===== src/rtl/multicycle_ctrl_pkg.sv =====
// Shared control encodings for the multicycle RV32I-subset core: FSM states,
// major opcodes and the datapath select codes seen by datapath and ALU decoder.
package ctrl_pkg;

   typedef enum logic [3:0] {
      S_FETCH    = 4'd0,
      S_DECODE   = 4'd1,
      S_MEMADR   = 4'd2,
      S_MEMREAD  = 4'd3,
      S_MEMWB    = 4'd4,
      S_MEMWRITE = 4'd5,
      S_EXECR    = 4'd6,
      S_EXECI    = 4'd7,
      S_ALUWB    = 4'd8,
      S_BEQ      = 4'd9,
      S_ILLEGAL  = 4'd10
   } state_t;

   localparam logic [6:0] OP_LOAD   = 7'b0000011;
   localparam logic [6:0] OP_STORE  = 7'b0100011;
   localparam logic [6:0] OP_RTYPE  = 7'b0110011;
   localparam logic [6:0] OP_ITYPE  = 7'b0010011;
   localparam logic [6:0] OP_BRANCH = 7'b1100011;

   localparam logic [1:0] SRCA_PC    = 2'b00;
   localparam logic [1:0] SRCA_OLDPC = 2'b01;
   localparam logic [1:0] SRCA_RS1   = 2'b10;

   localparam logic [1:0] SRCB_RS2  = 2'b00;
   localparam logic [1:0] SRCB_IMM  = 2'b01;
   localparam logic [1:0] SRCB_FOUR = 2'b10;

   localparam logic [1:0] ALUOP_ADD   = 2'b00;
   localparam logic [1:0] ALUOP_SUB   = 2'b01;
   localparam logic [1:0] ALUOP_FUNCT = 2'b10;

   localparam logic [1:0] RES_ALUOUT = 2'b00;
   localparam logic [1:0] RES_MEM    = 2'b01;
   localparam logic [1:0] RES_ALU    = 2'b10;

   // Where DECODE sends each major opcode; anything unrecognised traps.
   function automatic state_t decode_next(input logic [6:0] opcode);
      state_t nxt;
      case (opcode)
         OP_LOAD, OP_STORE: nxt = S_MEMADR;
         OP_RTYPE:          nxt = S_EXECR;
         OP_ITYPE:          nxt = S_EXECI;
         OP_BRANCH:         nxt = S_BEQ;
         default:           nxt = S_ILLEGAL;
      endcase
      return nxt;
   endfunction

endpackage


===== src/rtl/multicycle_ctrl_if.sv =====
// Controller <-> datapath bundle: instruction/flags in, strobes and selects out.
interface multicycle_ctrl_if #(parameter int CNT_W = 16);

   logic [31:0]      instr;
   logic             zero;
   logic             mem_ready;
   logic             pc_write;
   logic             ir_write;
   logic             adr_src;
   logic             mem_read;
   logic             mem_write;
   logic             reg_write;
   logic [1:0]       alu_src_a;
   logic [1:0]       alu_src_b;
   logic [1:0]       alu_op;
   logic [1:0]       result_src;
   logic             instr_done;
   logic             trap;
   logic [CNT_W-1:0] retired_cnt;
   logic [3:0]       state;

   modport master (
      input  instr, zero, mem_ready,
      output pc_write, ir_write, adr_src, mem_read, mem_write, reg_write,
      output alu_src_a, alu_src_b, alu_op, result_src,
      output instr_done, trap, retired_cnt, state
   );

   modport slave (
      output instr, zero, mem_ready,
      input  pc_write, ir_write, adr_src, mem_read, mem_write, reg_write,
      input  alu_src_a, alu_src_b, alu_op, result_src,
      input  instr_done, trap, retired_cnt, state
   );

endinterface


===== src/rtl/multicycle_ctrl_out_decode.sv =====
// Moore output map: state (plus zero / mem_ready qualifiers) to datapath
// strobes and selects. Purely combinational.
module ctrl_out_decode
   import ctrl_pkg::*;
(
   input  state_t     state,
   input  logic       zero,
   input  logic       mem_ready,
   output logic       pc_write,
   output logic       ir_write,
   output logic       adr_src,
   output logic       mem_read,
   output logic       mem_write,
   output logic       reg_write,
   output logic [1:0] alu_src_a,
   output logic [1:0] alu_src_b,
   output logic [1:0] alu_op,
   output logic [1:0] result_src,
   output logic       trap
);

   always_comb begin
      pc_write   = 1'b0;
      ir_write   = 1'b0;
      adr_src    = 1'b0;
      mem_read   = 1'b0;
      mem_write  = 1'b0;
      reg_write  = 1'b0;
      alu_src_a  = SRCA_PC;
      alu_src_b  = SRCB_RS2;
      alu_op     = ALUOP_ADD;
      result_src = RES_ALUOUT;
      trap       = 1'b0;
      case (state)
         // Instruction fetch and PC+4 share the cycle the memory completes.
         S_FETCH: begin
            mem_read   = 1'b1;
            ir_write   = mem_ready;
            pc_write   = mem_ready;
            alu_src_a  = SRCA_PC;
            alu_src_b  = SRCB_FOUR;
            alu_op     = ALUOP_ADD;
            result_src = RES_ALU;
         end
         S_DECODE: begin
            alu_src_a = SRCA_OLDPC;
            alu_src_b = SRCB_IMM;
            alu_op    = ALUOP_ADD;
         end
         S_MEMADR: begin
            alu_src_a = SRCA_RS1;
            alu_src_b = SRCB_IMM;
            alu_op    = ALUOP_ADD;
         end
         S_MEMREAD: begin
            mem_read = 1'b1;
            adr_src  = 1'b1;
         end
         S_MEMWB: begin
            result_src = RES_MEM;
            reg_write  = 1'b1;
         end
         S_MEMWRITE: begin
            mem_write = 1'b1;
            adr_src   = 1'b1;
         end
         S_EXECR: begin
            alu_src_a = SRCA_RS1;
            alu_src_b = SRCB_RS2;
            alu_op    = ALUOP_FUNCT;
         end
         S_EXECI: begin
            alu_src_a = SRCA_RS1;
            alu_src_b = SRCB_IMM;
            alu_op    = ALUOP_FUNCT;
         end
         S_ALUWB: begin
            result_src = RES_ALUOUT;
            reg_write  = 1'b1;
         end
         // Branch target was parked in the ALU result register during DECODE.
         S_BEQ: begin
            alu_src_a  = SRCA_RS1;
            alu_src_b  = SRCB_RS2;
            alu_op     = ALUOP_SUB;
            result_src = RES_ALUOUT;
            pc_write   = zero;
         end
         S_ILLEGAL: trap = 1'b1;
         default: ;
      endcase
   end

endmodule


===== src/rtl/multicycle_ctrl.sv =====
// Multicycle control FSM: state register, next-state logic, retire pulse and
// retired-instruction counter; output decoding lives in ctrl_out_decode.
module multicycle_ctrl
   import ctrl_pkg::*;
#(
   parameter int CNT_W = 16
) (
   input  logic               clk,
   input  logic               reset,
   multicycle_ctrl_if.master  bus
);

   state_t           state_q;
   state_t           state_d;
   logic             retire;
   logic             done_q;
   logic [CNT_W-1:0] cnt_q;
   logic [6:0]       opcode;

   logic       pc_write_raw;
   logic       ir_write_raw;
   logic       mem_read_raw;
   logic       mem_write_raw;
   logic       reg_write_raw;

   assign opcode = bus.instr[6:0];

   always_comb begin
      state_d = S_FETCH;
      retire  = 1'b0;
      case (state_q)
         S_FETCH:    state_d = bus.mem_ready ? S_DECODE : S_FETCH;
         S_DECODE:   state_d = decode_next(opcode);
         S_MEMADR:   state_d = (opcode == OP_STORE) ? S_MEMWRITE : S_MEMREAD;
         S_MEMREAD:  state_d = bus.mem_ready ? S_MEMWB : S_MEMREAD;
         S_MEMWB: begin
            state_d = S_FETCH;
            retire  = 1'b1;
         end
         S_MEMWRITE: begin
            state_d = bus.mem_ready ? S_FETCH : S_MEMWRITE;
            retire  = bus.mem_ready;
         end
         S_EXECR, S_EXECI: state_d = S_ALUWB;
         S_ALUWB, S_BEQ: begin
            state_d = S_FETCH;
            retire  = 1'b1;
         end
         S_ILLEGAL:  state_d = S_ILLEGAL;
         default:    state_d = S_FETCH;
      endcase
   end

   always_ff @(posedge clk) begin
      if (reset) begin
         state_q <= S_FETCH;
         done_q  <= 1'b0;
         cnt_q   <= '0;
      end else begin
         state_q <= state_d;
         done_q  <= retire;
         cnt_q   <= cnt_q + {{(CNT_W-1){1'b0}}, retire};
      end
   end

   ctrl_out_decode u_out_decode (
      .state      (state_q),
      .zero       (bus.zero),
      .mem_ready  (bus.mem_ready),
      .pc_write   (pc_write_raw),
      .ir_write   (ir_write_raw),
      .adr_src    (bus.adr_src),
      .mem_read   (mem_read_raw),
      .mem_write  (mem_write_raw),
      .reg_write  (reg_write_raw),
      .alu_src_a  (bus.alu_src_a),
      .alu_src_b  (bus.alu_src_b),
      .alu_op     (bus.alu_op),
      .result_src (bus.result_src),
      .trap       (bus.trap)
   );

   // Architectural side effects are suppressed for the whole reset cycle.
   assign bus.pc_write  = pc_write_raw  & ~reset;
   assign bus.ir_write  = ir_write_raw  & ~reset;
   assign bus.mem_read  = mem_read_raw  & ~reset;
   assign bus.mem_write = mem_write_raw & ~reset;
   assign bus.reg_write = reg_write_raw & ~reset;

   assign bus.instr_done  = done_q;
   assign bus.retired_cnt = cnt_q;
   assign bus.state       = state_q;

endmodule


===== src/flat_wrapper.sv =====
// flat-port wrapper written by rule: the top's interface ports become plain ports
module multicycle_ctrl_flat import ctrl_pkg::*;
#(
   parameter int CNT_W = 16
)
  (clk, reset, bus_instr, bus_zero, bus_mem_ready, bus_pc_write, bus_ir_write, bus_adr_src, bus_mem_read, bus_mem_write, bus_reg_write, bus_alu_src_a, bus_alu_src_b, bus_alu_op, bus_result_src, bus_instr_done, bus_trap, bus_retired_cnt, bus_state);
  multicycle_ctrl_if #(.CNT_W(CNT_W)) bus_i ();
  input  logic clk;
  input  logic reset;
  input wire logic [$bits(bus_i.instr)-1:0] bus_instr;
  input wire logic [$bits(bus_i.zero)-1:0] bus_zero;
  input wire logic [$bits(bus_i.mem_ready)-1:0] bus_mem_ready;
  output wire logic [$bits(bus_i.pc_write)-1:0] bus_pc_write;
  output wire logic [$bits(bus_i.ir_write)-1:0] bus_ir_write;
  output wire logic [$bits(bus_i.adr_src)-1:0] bus_adr_src;
  output wire logic [$bits(bus_i.mem_read)-1:0] bus_mem_read;
  output wire logic [$bits(bus_i.mem_write)-1:0] bus_mem_write;
  output wire logic [$bits(bus_i.reg_write)-1:0] bus_reg_write;
  output wire logic [$bits(bus_i.alu_src_a)-1:0] bus_alu_src_a;
  output wire logic [$bits(bus_i.alu_src_b)-1:0] bus_alu_src_b;
  output wire logic [$bits(bus_i.alu_op)-1:0] bus_alu_op;
  output wire logic [$bits(bus_i.result_src)-1:0] bus_result_src;
  output wire logic [$bits(bus_i.instr_done)-1:0] bus_instr_done;
  output wire logic [$bits(bus_i.trap)-1:0] bus_trap;
  output wire logic [$bits(bus_i.retired_cnt)-1:0] bus_retired_cnt;
  output wire logic [$bits(bus_i.state)-1:0] bus_state;
  assign bus_i.instr = bus_instr;
  assign bus_i.zero = bus_zero;
  assign bus_i.mem_ready = bus_mem_ready;
  assign bus_pc_write = bus_i.pc_write;
  assign bus_ir_write = bus_i.ir_write;
  assign bus_adr_src = bus_i.adr_src;
  assign bus_mem_read = bus_i.mem_read;
  assign bus_mem_write = bus_i.mem_write;
  assign bus_reg_write = bus_i.reg_write;
  assign bus_alu_src_a = bus_i.alu_src_a;
  assign bus_alu_src_b = bus_i.alu_src_b;
  assign bus_alu_op = bus_i.alu_op;
  assign bus_result_src = bus_i.result_src;
  assign bus_instr_done = bus_i.instr_done;
  assign bus_trap = bus_i.trap;
  assign bus_retired_cnt = bus_i.retired_cnt;
  assign bus_state = bus_i.state;
  multicycle_ctrl #(.CNT_W(CNT_W)) u_core (.clk(clk), .reset(reset), .bus(bus_i));
endmodule

===== config.mk =====
export PLATFORM = ihp-sg13g2
export DESIGN_NAME = multicycle_ctrl_flat
export DESIGN_NICKNAME = d
export VERILOG_FILES = /design/src/rtl/multicycle_ctrl_pkg.sv /design/src/rtl/multicycle_ctrl_if.sv /design/src/rtl/multicycle_ctrl_out_decode.sv /design/src/rtl/multicycle_ctrl.sv /design/src/flat_wrapper.sv
export SDC_FILE = /design/constraint.sdc
export NUM_CORES = 1
export LEC_CHECK = 0
export BUFFER_PORTS_ARGS = -buffer_cell sg13g2_buf_2
export CAP_MARGIN = 20
export CORE_ASPECT_RATIO = 1.75
export CORE_UTILIZATION = 25
export CTS_CLUSTER_SIZE = 4
export DETAILED_ROUTE_END_ITERATION = 8
export MAX_ROUTING_LAYER = Metal4
export PLACE_DENSITY = 0.52
export SETUP_SLACK_MARGIN = 0.5
export SYNTH_ARGS = -nofsm -noshare
export SYNTH_HDL_FRONTEND = slang
export SYNTH_SLANG_ARGS = --single-unit

===== constraint.sdc =====
create_clock -name clk -period 1.05 [get_ports clk]
set_input_delay 0.105 -clock clk [delete_from_list [all_inputs] [get_ports clk]]
set_output_delay 0.105 -clock clk [all_outputs]
set_load 0.005 [all_outputs]

# Yosys cells after proc, flatten, opt, wreduce, memory -nomap -nowiden
# Cells that the tools add are included.
# word_totals
rom_bits,0
out_inout_bits,36
ff_bits,21
mem_bits_rw,0
latch_bits,0
n_memories,0
# op_classes
shift,0
magnitude_cmp,0
div_mod_pow,0
mux,18
multipliers,0
n_eq_ne,15
n_reduce_logical,9
bitwise_logic,6
n_addsub,1
# op_table
cell,count
$pmux W4 S7,1
$add A16 B1 Y16,1
$eq A4 B3 Y1 const B,4
$pmux W2 S2,4
$pmux W4 S4,1
$eq A7 B6 Y1 const B,2
$eq A4 B4 Y1 const B,3
$reduce_or A2 Y1,5
$mux W3,3
$eq A4 B2 Y1 const B,2
$eq A7 B2 Y1 const B,1
$eq A7 B5 Y1 const B,1
$eq A7 B7 Y1 const B,1
$mux W1,7
$reduce_or A3 Y1,2
$and A1 B1 Y1,5
$eq A4 B1 Y1 const B,1
$logic_not A4 Y1,1
$pmux W1 S2,2
$reduce_or A4 Y1,1
$not A1 Y1,1

# Depth between registers and ports, before layout
# Gate-level depths: netlist (run 1).
# logic_depth
word_depth,4
mapped_depth,6
depth_no_buf,4

# By module
# A second synthesis (run 1) with hierarchy kept.
# unflattened
cells_unflattened,197
area_unflattened_um2,2879.3
# modules_own_cells
module,instances,cells_per_inst,seq_area_each_um2,area_per_inst_um2
multicycle_ctrl,1,165,1028.8,2552.8
ctrl_out_decode,1,32,0.0,326.6

# Worst setup path before layout (run 1)
# OpenSTA, ideal clock, no wires.
# synth_timing
path_type,register -> register
from,"reg u_core.cnt_q[4], in the netlist u_core.bus.retired_cnt[4]"
to,"reg u_core.cnt_q[14], in the netlist u_core.bus.retired_cnt[14]"
setup_time_ns,0.122
stages_incl_launch_ff,5
slack_ns,-0.019
arrival_ns,0.947
path_buffers,0
cell_sequence,dfrbpq_1 -> nand4_1 -> or3_1 -> nor4_2 -> mux2_1
# synth_via
elab_chain_len,1
# synth_rtl
element,line_no,text
"start, declared",multicycle_ctrl.sv:17,logic [CNT_W-1:0] cnt_q;
"start signal, assigned",multicycle_ctrl.sv:62,"cnt_q <= cnt_q + {{(CNT_W-1){1'b0}}, retire};"
$add A16 B1 Y16,multicycle_ctrl.sv:62,
# No other way between the ends.
# A chain may end at the register's enable or synchronous reset.

# Worst setup path in the final report (run 1)
# layout_timing
from,"reg u_core.cnt_q[1], in the netlist u_core.bus.retired_cnt[1]"
to,"reg u_core.cnt_q[13], in the netlist u_core.bus.retired_cnt[13]"
# Same word-level chain as after synthesis.

==> impl_metrics.sql, run 1 <==
INSERT INTO impl_metrics (metric_group, metric, value, unit) VALUES
('outcome', 'run_status', 'finished with violations', ''),
('outcome', 'violations_in_the_final_reports', 'negative setup slack', ''),
('routing', 'vias', '1646', ''),
('sta', 'finalCriticalPeriod', '1.10', 'ns'),
('sta', 'max-slew-margin-rel', '92.2', '%'),
('die', 'ios', '72', ''),
('routing', 'wl_per_cell', '21.3', 'um'),
('clock_network', 'cts.clk_slew.worst_paths', '0.05', 'ns'),
('logic_synthesis', 'post_synth_design_cell_area', '2670', 'um^2'),
('critical_path', 'timing_worst_setup_path_type', 'reg2reg', ''),
('job', 'max_cap_viol_count', '0', ''),
('critical_path', 'max_stage_delay', '0.23', 'ns'),
('die', 'fp.dieH', '172', 'um'),
('sta', 'min_period_over_period', '105', '%'),
('die', 'placement_rows', '35', ''),
('final_layout', 'finalCoreUtilization', '46.7', '%'),
('logic_synthesis', 'synth_mux_area_share', '8.84', '%'),
('final_layout', 'n_antenna_cell', '0', ''),
('critical_path', 'worstPathArrival', '1.18', 'ns'),
('final_layout', 'most-common-layout-cells', '58 x buf_2, 36 x buf_8, 34 x buf_1', ''),
('logic_synthesis', 'synth_xor_xnor_area_share', '0.544', '%'),
('power', 'total_leakage_power', '0.381', 'uW'),
('final_layout', 'final_layout_size_suffix_gt1_share', '48.1', '%'),
('power', 'max-vdd-ir-drop', '4.45', 'mV'),
('place', 'gp_routability_congestion', '0.681', ''),
('clock_network', 'clock_sink_count', '21', ''),
('logic_synthesis', 'synth-compound-area-share', '9.04', '%'),
('die', 'initial_utilization', '25.9', '%'),
('critical_path', 'worst_setup_path_end_kind', 'flip-flop', ''),
('clock_network', 'cts_max_level', '2', ''),
('routing', 'drt_wl_total', '7140', 'um'),
('critical_path', 'path_cells', 'nand4_1 -> or2_2 -> buf_8 -> nor4_2 -> mux2_1', ''),
('place', 'setup_ws_pre_cts', '-0.0353', 'ns'),
('routing', 'final_antenna_net_count', '0', ''),
('sta', 'least_margin_pin_slew', '0.197', 'ns'),
('place', 'io_buffer_count', '46', ''),
('sta', 'maxSlewViolCount', '0', ''),
('sta', 'worst_clock_skew', '0.00322', 'ns'),
('logic_synthesis', 'yosysUniqueCellTypes', '25', ''),
('logic_synthesis', 'ys_warn_count', '1', ''),
('logic_synthesis', 'synth_simple_gate_area_share', '37.0', '%'),
('sta', 'rsz_0062_raised_after_global_routing', 'yes', ''),
('logic_synthesis', 'number_of_synthesized_register_bits', '21', ''),
('logic_synthesis', 'main_combinational_cell_family_by_area_after_synthesis', 'simple AND/OR/NAND/NOR gates', ''),
('global_routing', 'grt_max_degree', '9', ''),
('power', 'p_total', '2220', 'uW'),
('sta', 'tns', '-0.284', 'ns'),
('hold_path', 'hold_class', 'in2reg', ''),
('sta', 'report.final.hold_viol_count', '0', ''),
('clock_network', 'worstSkewPairLatency', '0.19', 'ns'),
('final_layout', 'layout_commonest_cell', 'buf_2', ''),
('die', 'die-area', '19400', 'um^2'),
('die', 'coreArea', '10300', 'um^2'),
('power', 'pwr_density_cell', '462', 'nW/um^2'),
('final_layout', 'areaGrowthSynthToFinish', '80.3', '%'),
('critical_path', 'crit_path_max_fanout', '7', ''),
('routing', 'route.detailed.vias_per_inst', '4.91', ''),
('die', 'fp.dieW', '113', 'um'),
('critical_path', 'cp.required', '1.13', 'ns'),
('clock_network', 'clock_tree.root_cell', 'buf_4', ''),
('logic_synthesis', 'syn_area_per_cell', '14.2', 'um^2'),
('global_routing', 'first_pass_grt_wire_length', '10800', 'um'),
('place', 'detailed_place_hpwl', '5270', 'um'),
('routing', 'number_of_design_rule_violations_left_after_detail_routing', '0', ''),
('sta', 'maxClockFrequency', '906', 'MHz'),
('global_routing', 'grt_pass1_vias', '1661', ''),
('final_layout', 'final_nets', '370', ''),
('clock_network', 'clock_path_buffers', '2', ''),
('die', 'floorplan.tapcells', '0', ''),
('clock_network', 'cts_buffers', '5', ''),
('global_routing', 'grt_util_all_layers', '6.96', '%'),
('routing', 'dr.first_iter.drc_count', '47', ''),
('logic_synthesis', 'post_synth_inst_count', '188', ''),
('logic_synthesis', 'synth_seq_area_share', '38.6', '%'),
('critical_path', 'critical_path.slowest_cell', 'or2_2', ''),
('critical_path', 'critical_path_source_type', 'flip-flop', ''),
('global_routing', 'antenna_found_initial', '0', ''),
('sta', 'drv_fanout', '0', ''),
('clock_network', 'clock_tree_from_tritoncts', 'done', ''),
('global_routing', 'overflow', '0', ''),
('sta', 'finalWorstSetupSlack', '-0.0535', 'ns'),
('sta', 'hold-worst-slack', '0.143', 'ns'),
('sta', 'setup_violations', '10', ''),
('routing', 'firstDrtPassIters', '4', '');
## through the flow
stage / area [um^2] / std cells
3_3_place_gp: 3610 / 282
3_5_place_dp: 3610 / 282
5_1_grt: 4810 / 335
6_report: 4810 / 335
2_1_floorplan: 3130 / 208
4_1_cts: 4400 / 319
## report_power, final
part / total (uW) / switching [uW] / internal, uW
Combinational: 712 / 282 / 429
Clock: 381 / 197 / 184
Sequential: 1130 / 12.3 / 1120
## flip-flops by register name, summed over array words and instances, names as in the netlist
signal	flops
u_core.bus.state	4
u_core.bus.instr_done	1
u_core.bus.retired_cnt	16
## routing by layer
layer   wire [um]  vias up  track usage (%)
Metal1          -      936                -
Metal2       4500      686             14.8
Metal3       2420       24             6.06
Metal4        225        0            0.244
Metal5          0        -                -
## final cells by class
cell class | count | area, um^2
repair buffers | 133 | 1760
clock buffers | 5 | 72.6
multi-input cells | 144 | 1710
tie cells | 21 | 152
inverters | 8 | 43.5
clock inverters | 3 | 16.3
fillers | 638 | 5480
flip-flops and latches | 21 | 1060
## cell usage after synthesis
cell | count | area share (%)
a21o_1 | 1 | 0.48
a21oi_1 | 8 | 2.7
a22oi_1 | 6 | 2.4
and2_1 | 5 | 1.7
buf_1 | 10 | 2.7
buf_2 | 4 | 1.4
dfrbpq_1 | 21 | 39
inv_1 | 8 | 1.6
mux2_1 | 13 | 8.8
nand2_1 | 5 | 1.4
nand2b_1 | 12 | 4.1
nand3_1 | 3 | 1.0
nand3b_1 | 2 | 0.95
nand4_1 | 2 | 0.82
nor2_1 | 26 | 7.1
nor2b_1 | 17 | 5.8
nor3_1 | 11 | 3.7
nor4_1 | 7 | 2.9
nor4_2 | 3 | 2.4
o21ai_1 | 10 | 3.4
or2_1 | 5 | 1.7
or3_1 | 5 | 2.4
or4_1 | 2 | 1.1
tiehi | 1 | 0.27
xnor2_1 | 1 | 0.54
## final timing paths
kind / start / to / slack (ns) / cells past startpoint
hold reg to reg: u_core.bus.retired_cnt[11] / u_core.bus.retired_cnt[11] / 0.37 / 2
setup reg to reg: u_core.bus.retired_cnt[1] / u_core.bus.retired_cnt[13] / -0.05 / 5
hold / removal: bus_instr[3] / u_core.bus.state[0] / 0.14 / 4
setup / recovery: u_core.bus.retired_cnt[1] / u_core.bus.retired_cnt[13] / -0.05 / 5
## cells by family after synthesis
group	count (synthesis)
compound gates	25
xor+xnor	1
buf+inv	22
flops	21
mux	13
other cells	1
simple gates	105
## worst max-delay path, delay by kind of cell, from the launching register on
kind | cells | cell delay, ns
buffers and inverters | 1 | 0.10
muxes | 1 | 0.19
DFF | 1 | 0.20
and+or+nand+nor | 3 | 0.49
## repair_timing
action	in CTS	in global routing
pin swaps	18	14
hold buffers	0	0
gates resized for setup	69	41
setup buffers	29	16
endpoints found under the setup margin	57	57
No activity file was read; power rests on OpenSTA's default activity.
==> run 2: changes to the inputs <==
--- a/config.mk
+++ b/config.mk
@@ -11,8 +11,9 @@
 export CORE_UTILIZATION = 25
 export CTS_CLUSTER_SIZE = 4
 export DETAILED_ROUTE_END_ITERATION = 8
+export GPL_ROUTABILITY_DRIVEN = 0
 export MAX_ROUTING_LAYER = Metal4
-export PLACE_DENSITY = 0.52
+export PLACE_DENSITY = 0.5
 export SETUP_SLACK_MARGIN = 0.5
 export SYNTH_ARGS = -nofsm -noshare
 export SYNTH_HDL_FRONTEND = slang
==> impl_metrics.sql, run 2 (synthesized netlist as in run 1, its figures left out) <==
INSERT INTO impl_metrics (metric_group, metric, value, unit) VALUES
('outcome', 'run_status', 'finished with violations', ''),
('outcome', 'violations_in_the_final_reports', 'negative setup slack', ''),
('clock_network', 'clock_tree_from_tritoncts', 'done', ''),
('final_layout', 'areaGrowthSynthToFinish', '83.3', '%'),
('critical_path', 'crit_path_max_fanout', '4', ''),
('clock_network', 'clock_tree.root_cell', 'buf_4', ''),
('sta', 'min_period_over_period', '105', '%'),
('final_layout', 'multi_input_comb_area', '1700', 'um^2'),
('global_routing', 'first_pass_grt_wire_length', '10700', 'um'),
('final_layout', 'filler_cell_count', '629', ''),
('sta', 'maxClockFrequency', '909', 'MHz'),
('critical_path', 'worstPathArrival', '1.18', 'ns'),
('die', 'floorplan.tapcells', '0', ''),
('critical_path', 'worst_setup_path_end_kind', 'flip-flop', ''),
('global_routing', 'overflow', '0', ''),
('power', 'max-vdd-ir-drop', '8.25', 'mV'),
('clock_network', 'clock_sink_count', '21', ''),
('sta', 'rsz_0062_raised_after_global_routing', 'yes', ''),
('die', 'fp.dieH', '172', 'um'),
('routing', 'drt_wl_total', '7110', 'um'),
('die', 'fp.dieW', '113', 'um'),
('die', 'coreArea', '10300', 'um^2'),
('place', 'detailed_place_hpwl', '5320', 'um'),
('clock_network', 'worstSkewPairLatency', '0.19', 'ns'),
('routing', 'wl_per_cell', '21.0', 'um'),
('sta', 'finalCriticalPeriod', '1.10', 'ns'),
('hold_path', 'hold_class', 'in2reg', ''),
('final_layout', 'finished_layout_cells', '338', ''),
('final_layout', 'area.sequential', '1060', 'um^2'),
('critical_path', 'crit_path_start', 'u_core.bus.retired_cnt[7]', ''),
('power', 'pwr_density_cell', '468', 'nW/um^2'),
('clock_network', 'cts.clk_slew.worst_paths', '0.05', 'ns'),
('die', 'placement_rows', '35', ''),
('sta', 'maxSlewViolCount', '0', ''),
('global_routing', 'grt_max_degree', '9', ''),
('sta', 'tns', '-0.188', 'ns'),
('clock_network', 'cts_max_level', '2', ''),
('die', 'initial_utilization', '25.9', '%'),
('sta', 'hold-worst-slack', '0.142', 'ns'),
('critical_path', 'setup.worst_path.end', 'u_core.bus.retired_cnt[12]', ''),
('global_routing', 'grt_pass1_vias', '1605', ''),
('sta', 'drv_fanout', '0', ''),
('critical_path', 'critical_path.reg2reg.endpoint', 'u_core.bus.retired_cnt[12]', ''),
('final_layout', 'layout_commonest_cell', 'buf_2', ''),
('routing', 'firstDrtPassIters', '4', ''),
('critical_path', 'ff2ff_setup_slack', '-0.05', 'ns'),
('critical_path', 'worst_r2r_startpoint', 'u_core.bus.retired_cnt[7]', ''),
('critical_path', 'critical_path_source_type', 'flip-flop', ''),
('final_layout', 'final_nets', '373', ''),
('sta', 'worst_clock_skew', '0.00671', 'ns'),
('clock_network', 'postCtsHoldBufs', '0', ''),
('die', 'die-area', '19400', 'um^2'),
('power', 'total_leakage_power', '0.379', 'uW'),
('sta', 'finalWorstSetupSlack', '-0.0498', 'ns'),
('critical_path', 'timing_worst_setup_path_type', 'reg2reg', ''),
('place', 'io_buffer_count', '46', ''),
('final_layout', 'most-common-layout-cells', '54 x buf_2, 42 x buf_1, 31 x buf_8', ''),
('sta', 'setup_violations', '7', ''),
('place', 'placed_cell_count', '289', ''),
('routing', 'route.detailed.vias_per_inst', '4.96', ''),
('sta', 'least_margin_pin_slew', '0.202', 'ns'),
('place', 'setup_ws_pre_cts', '-0.0652', 'ns'),
('final_layout', 'final_layout_size_suffix_gt1_share', '45.9', '%'),
('final_layout', 'largest_reg_flops', '16', ''),
('final_layout', 'n_antenna_cell', '0', ''),
('routing', 'dr.first_iter.drc_count', '111', ''),
('global_routing', 'grt_util_all_layers', '7.06', '%'),
('sta', 'max-slew-margin-rel', '91.9', '%'),
('job', 'max_cap_viol_count', '0', ''),
('critical_path', 'rr_worst_depth', '6', ''),
('critical_path', 'cp.required', '1.13', 'ns'),
('clock_network', 'clock_path_buffers', '2', ''),
('die', 'ios', '72', ''),
('routing', 'final_antenna_net_count', '0', ''),
('global_routing', 'antenna_found_initial', '0', ''),
('routing', 'number_of_design_rule_violations_left_after_detail_routing', '0', ''),
('routing', 'vias', '1675', ''),
('sta', 'report.final.hold_viol_count', '0', ''),
('clock_network', 'cts_buffers', '5', '');
run 2: worst min path at each step:
stage | startpoint | end | depth (start not counted)
after floorplan | bus_instr[2] | u_core.bus.state[0] | 3
after global placement | u_core.bus.instr_done | bus_instr_done | 1
after detailed placement | u_core.bus.instr_done | bus_instr_done | 1
after CTS | bus_instr[2] | u_core.bus.state[0] | 4
after global routing | bus_instr[2] | u_core.bus.state[0] | 4
final | bus_instr[2] | u_core.bus.state[0] | 4
run 2: through the flow:
stage	utilization, %	instance area (um^2)	power [uW]
global placement	35.9	3690	1570
finish	47.5	4890	2290
CTS	44.1	4540	2220
global route	47.5	4890	2400
floorplan	-	3130	1450
detailed placement	36.0	3700	1570
run 2: routing by layer:
layer	part of all wire [%]	vias to the layer above	routed length, um	global-route usage, %
Metal1	-	945	-	-
Metal2	66	686	4690	15.8
Metal3	31	44	2220	5.73
Metal4	2.9	0	204	0.0732
Metal5	0	-	0	-
run 2: critical path, cell delays in order, from the launching register on:
cell	delay, ns
dfrbpq_2	0.19
nand4_1	0.15
buf_2	0.12
or3_1	0.19
buf_1	0.10
nor3_2	0.08
mux2_1	0.17
run 2: what timing repair did:
action / CTS / global route
gates resized for setup: 74 / 28
setup buffers: 25 / 16
endpoints found under the setup margin: 57 / 57
pin swaps: 17 / 11
run 2: final cells by class:
class,instances,share of cell area [%]
clock inverters,3,0.334
multi-input cells,144,34.8
inverters,8,0.891
clock buffers,5,1.48
flip-flops and latches,21,21.7
tie cells,21,3.12
repair buffers,136,37.7
run 2: report_power, final:
group,internal [uW],switching [uW],total (uW)
registers,1120,17.6,1130
clock network,184,193,378
logic,486,289,775
==> run 3: changes to the inputs <==
--- a/config.mk
+++ b/config.mk
@@ -13,8 +13,9 @@
 export DETAILED_ROUTE_END_ITERATION = 8
 export GPL_ROUTABILITY_DRIVEN = 0
 export MAX_ROUTING_LAYER = Metal4
-export PLACE_DENSITY = 0.5
+export PLACE_DENSITY = 0.49
 export SETUP_SLACK_MARGIN = 0.5
 export SYNTH_ARGS = -nofsm -noshare
 export SYNTH_HDL_FRONTEND = slang
+export SYNTH_HIERARCHICAL = 1
 export SYNTH_SLANG_ARGS = --single-unit
==> impl_metrics.sql, run 3 <==
INSERT INTO impl_metrics (metric_group, metric, value, unit) VALUES
('outcome', 'run_status', 'finished with violations', ''),
('outcome', 'violations_in_the_final_reports', 'negative setup slack', ''),
('final_layout', 'largest_reg_flops', '16', ''),
('critical_path', 'cp.required', '0.94', 'ns'),
('logic_synthesis', 'number_of_synthesized_register_bits', '21', ''),
('routing', 'wl_per_cell', '22.1', 'um'),
('logic_synthesis', 'main_combinational_cell_family_by_area_after_synthesis', 'simple AND/OR/NAND/NOR gates', ''),
('clock_network', 'clock_path_buffers', '2', ''),
('critical_path', 'path_delay_family', 'simple AND/OR/NAND/NOR gates', ''),
('logic_synthesis', 'synth.largest_area_cell', 'dfrbpq_1', ''),
('sta', 'finalWorstSetupSlack', '-0.0299', 'ns'),
('logic_synthesis', 'synth-compound-area-share', '8.31', '%'),
('sta', 'maxSlewViolCount', '0', ''),
('final_layout', 'filler_cell_count', '686', ''),
('routing', 'drt_wl_total', '7590', 'um'),
('die', 'die-area', '20600', 'um^2'),
('final_layout', 'layout_commonest_cell', 'buf_2', ''),
('sta', 'drv_fanout', '0', ''),
('clock_network', 'cts_max_level', '2', ''),
('routing', 'firstDrtPassIters', '4', ''),
('sta', 'report.final.hold_viol_count', '0', ''),
('die', 'floorplan.tapcells', '0', ''),
('die', 'fp.dieH', '177', 'um'),
('global_routing', 'grt_pass1_vias', '1687', ''),
('routing', 'route.detailed.vias_per_inst', '5.05', ''),
('clock_network', 'cts.clk_slew.worst_paths', '0.03', 'ns'),
('clock_network', 'clock_tree_from_tritoncts', 'done', ''),
('logic_synthesis', 'post_synth_design_cell_area', '2880', 'um^2'),
('global_routing', 'antenna_found_initial', '0', ''),
('logic_synthesis', 'synth_xor_xnor_area_share', '1.01', '%'),
('power', 'total_leakage_power', '0.433', 'uW'),
('critical_path', 'critical_path_source_type', 'flip-flop', ''),
('final_layout', 'area.sequential', '1050', 'um^2'),
('logic_synthesis', 'synthTopCellsByCount', '23 x nor2_1, 22 x nor2b_1, 21 x dfrbpq_1, 14 x mux2_1, 11 x nand2b_1', ''),
('logic_synthesis', 'post_synth_inst_count', '197', ''),
('power', 'max-vdd-ir-drop', '2.65', 'mV'),
('final_layout', 'areaGrowthSynthToFinish', '79.2', '%'),
('sta', 'finalCriticalPeriod', '1.08', 'ns'),
('hold_path', 'hold_class', 'in2reg', ''),
('critical_path', 'crit_path_max_fanout', '3', ''),
('final_layout', 'multi_input_comb_area', '1800', 'um^2'),
('sta', 'rsz_0062_raised_after_global_routing', 'yes', ''),
('sta', 'tns', '-0.0299', 'ns'),
('routing', 'vias', '1738', ''),
('job', 'max_cap_viol_count', '0', ''),
('routing', 'number_of_design_rule_violations_left_after_detail_routing', '0', ''),
('clock_network', 'clock_sink_count', '21', ''),
('global_routing', 'overflow', '0', ''),
('die', 'fp.dieW', '116', 'um'),
('die', 'ios', '72', ''),
('logic_synthesis', 'predominant_post_synthesis_flop_cell', 'dfrbpq_1', ''),
('final_layout', 'most-common-layout-cells', '55 x buf_2, 35 x buf_8, 35 x buf_1', ''),
('sta', 'setup_violations', '1', ''),
('global_routing', 'grt_max_degree', '9', ''),
('logic_synthesis', 'yosysUniqueCellTypes', '33', ''),
('critical_path', 'path_cells', 'buf_8 -> or2_2 -> nor3_2 -> and2_1 -> nor2b_1 -> buf_2', ''),
('sta', 'min_period_over_period', '103', '%'),
('final_layout', 'final_layout_size_suffix_gt1_share', '47.4', '%'),
('die', 'coreArea', '11300', 'um^2'),
('sta', 'max-slew-margin-rel', '93.0', '%'),
('clock_network', 'worstSkewPairLatency', '0.14', 'ns'),
('place', 'io_buffer_count', '46', ''),
('place', 'detailed_place_hpwl', '5480', 'um'),
('global_routing', 'grt_util_all_layers', '7.00', '%'),
('clock_network', 'clock_tree.root_cell', 'buf_8', ''),
('sta', 'least_margin_pin_slew', '0.175', 'ns'),
('final_layout', 'final_nets', '379', ''),
('critical_path', 'max_stage_delay', '0.20', 'ns'),
('routing', 'final_antenna_net_count', '0', ''),
('die', 'initial_utilization', '25.5', '%'),
('clock_network', 'cts_buffers', '5', ''),
('critical_path', 'worstPathArrival', '0.97', 'ns'),
('critical_path', 'critPathBufInv', '2', ''),
('sta', 'worst_clock_skew', '0.00116', 'ns'),
('logic_synthesis', 'synth_seq_area_share', '35.7', '%'),
('global_routing', 'first_pass_grt_wire_length', '11300', 'um'),
('die', 'placement_rows', '37', ''),
('logic_synthesis', 'syn_area_per_cell', '14.6', 'um^2'),
('logic_synthesis', 'synth_mux_area_share', '8.82', '%'),
('logic_synthesis', 'ys_warn_count', '5', ''),
('logic_synthesis', 'count_leader_synth', 'nor2_1', ''),
('routing', 'dr.first_iter.drc_count', '137', ''),
('critical_path', 'worst_setup_path_end_kind', 'output pin', ''),
('critical_path', 'critical_path.slowest_cell', 'dfrbpq_2', ''),
('power', 'pwr_density_cell', '465', 'nW/um^2'),
('logic_synthesis', 'synth_simple_gate_area_share', '37.2', '%'),
('logic_synthesis', 'synth_largest_type_area_fraction', '35.7', '%'),
('power', 'p_total', '2400', 'uW'),
('critical_path', 'timing_worst_setup_path_type', 'reg2out', ''),
('sta', 'maxClockFrequency', '926', 'MHz'),
('logic_synthesis', 'synthTopCellsByArea', 'dfrbpq_1 36%, mux2_1 8.8%, nor2b_1 6.9%', ''),
('final_layout', 'n_antenna_cell', '0', '');
==> run 3: cell types whose count changed in the layout (fill, tap and decap cells not counted), sizes merged, moves of 2 or more <==
| cell | delta |
|---|---|
| and4 | +2 |
| and2 | -2 |
| nor2 | -2 |
| nor2b | +6 |
| a221oi | +2 |
| nor4 | -2 |
| buf | -2 |
| a21oi | +2 |
| nor3 | +6 |
| a22oi | -3 |
| inv | +2 |
| nand3b | -2 |
==> run 3: per-stage QoR <==
step                      setup slack (ns)  std cells  cell area (um^2)  hold slack (ns)  util, %
after global placement              0.0105        295              3710            0.340     32.9
final                              -0.0299        344              5160            0.198     45.8
after detailed placement          -0.00727        295              3710            0.332     32.9
after CTS                          0.00984        335              4580            0.200     40.6
after floorplan                    -0.0254        217              3120            0.232        -
after global routing               -0.0726        344              5160            0.229     45.8
==> run 3: final timing paths <==
check | depth (start not counted) | slack, ns | from | end
worst max-delay path | 6 | -0.03 | u_core/bus.state[0] | bus_ir_write
worst min-delay path | 3 | 0.20 | reset | u_core/bus.state[2]
worst max register to register | 10 | 0.01 | u_core/bus.state[3] | u_core/bus.state[3]
worst min register to register | 2 | 0.33 | u_core/bus.retired_cnt[3] | u_core/bus.retired_cnt[3]
==> run 3: report_power, final <==
group | switching [uW] | internal [uW]
registers | 13.8 | 1110
clock network | 225 | 360
logic | 271 | 413
total | 510 | 1890
==> run 3: worst min-delay path, stage by stage <==
cell and delay, ns:
buf_2 0.08, or2_1 0.09, a221oi_1 0.04
==> run 3: kinds of logic (layout without fill, tap and decap cells) <==
| logic type | after synthesis | after routing |
|---|---|---|
| other | 1 | 21 |
| buffers and inverters | 25 | 152 |
| AND/OR/NAND/NOR | 110 | 110 |
| AO/OA/AOI/OAI | 24 | 24 |
| multiplexers | 14 | 14 |
| flip-flops | 21 | 21 |
| XOR/XNOR | 2 | 2 |
==> run 3: cell type report <==
class	count	area share, %
timing repair buffer	134	38.2
multi-input combinational	150	34.8
sequential	21	20.4
tie	21	2.95
clock buffer	5	2.29
inverter	10	1.05
clock inverter	3	0.316
==> run 3: timing repair <==
| item | 4_1_cts | 5_1_grt |
|---|---|---|
| resized for setup | 74 | 54 |
| setup buffers | 32 | 9 |
| setup endpoints to repair | 55 | 54 |
| hold buffers | 0 | 0 |
| pin swaps | 11 | 20 |
==> run 3: routing by layer <==
layer / track usage, % / wire (um)
Metal2: 16.4 / 5190
Metal4: 0.117 / 218
Metal3: 5.13 / 2180
Metal5: - / 0
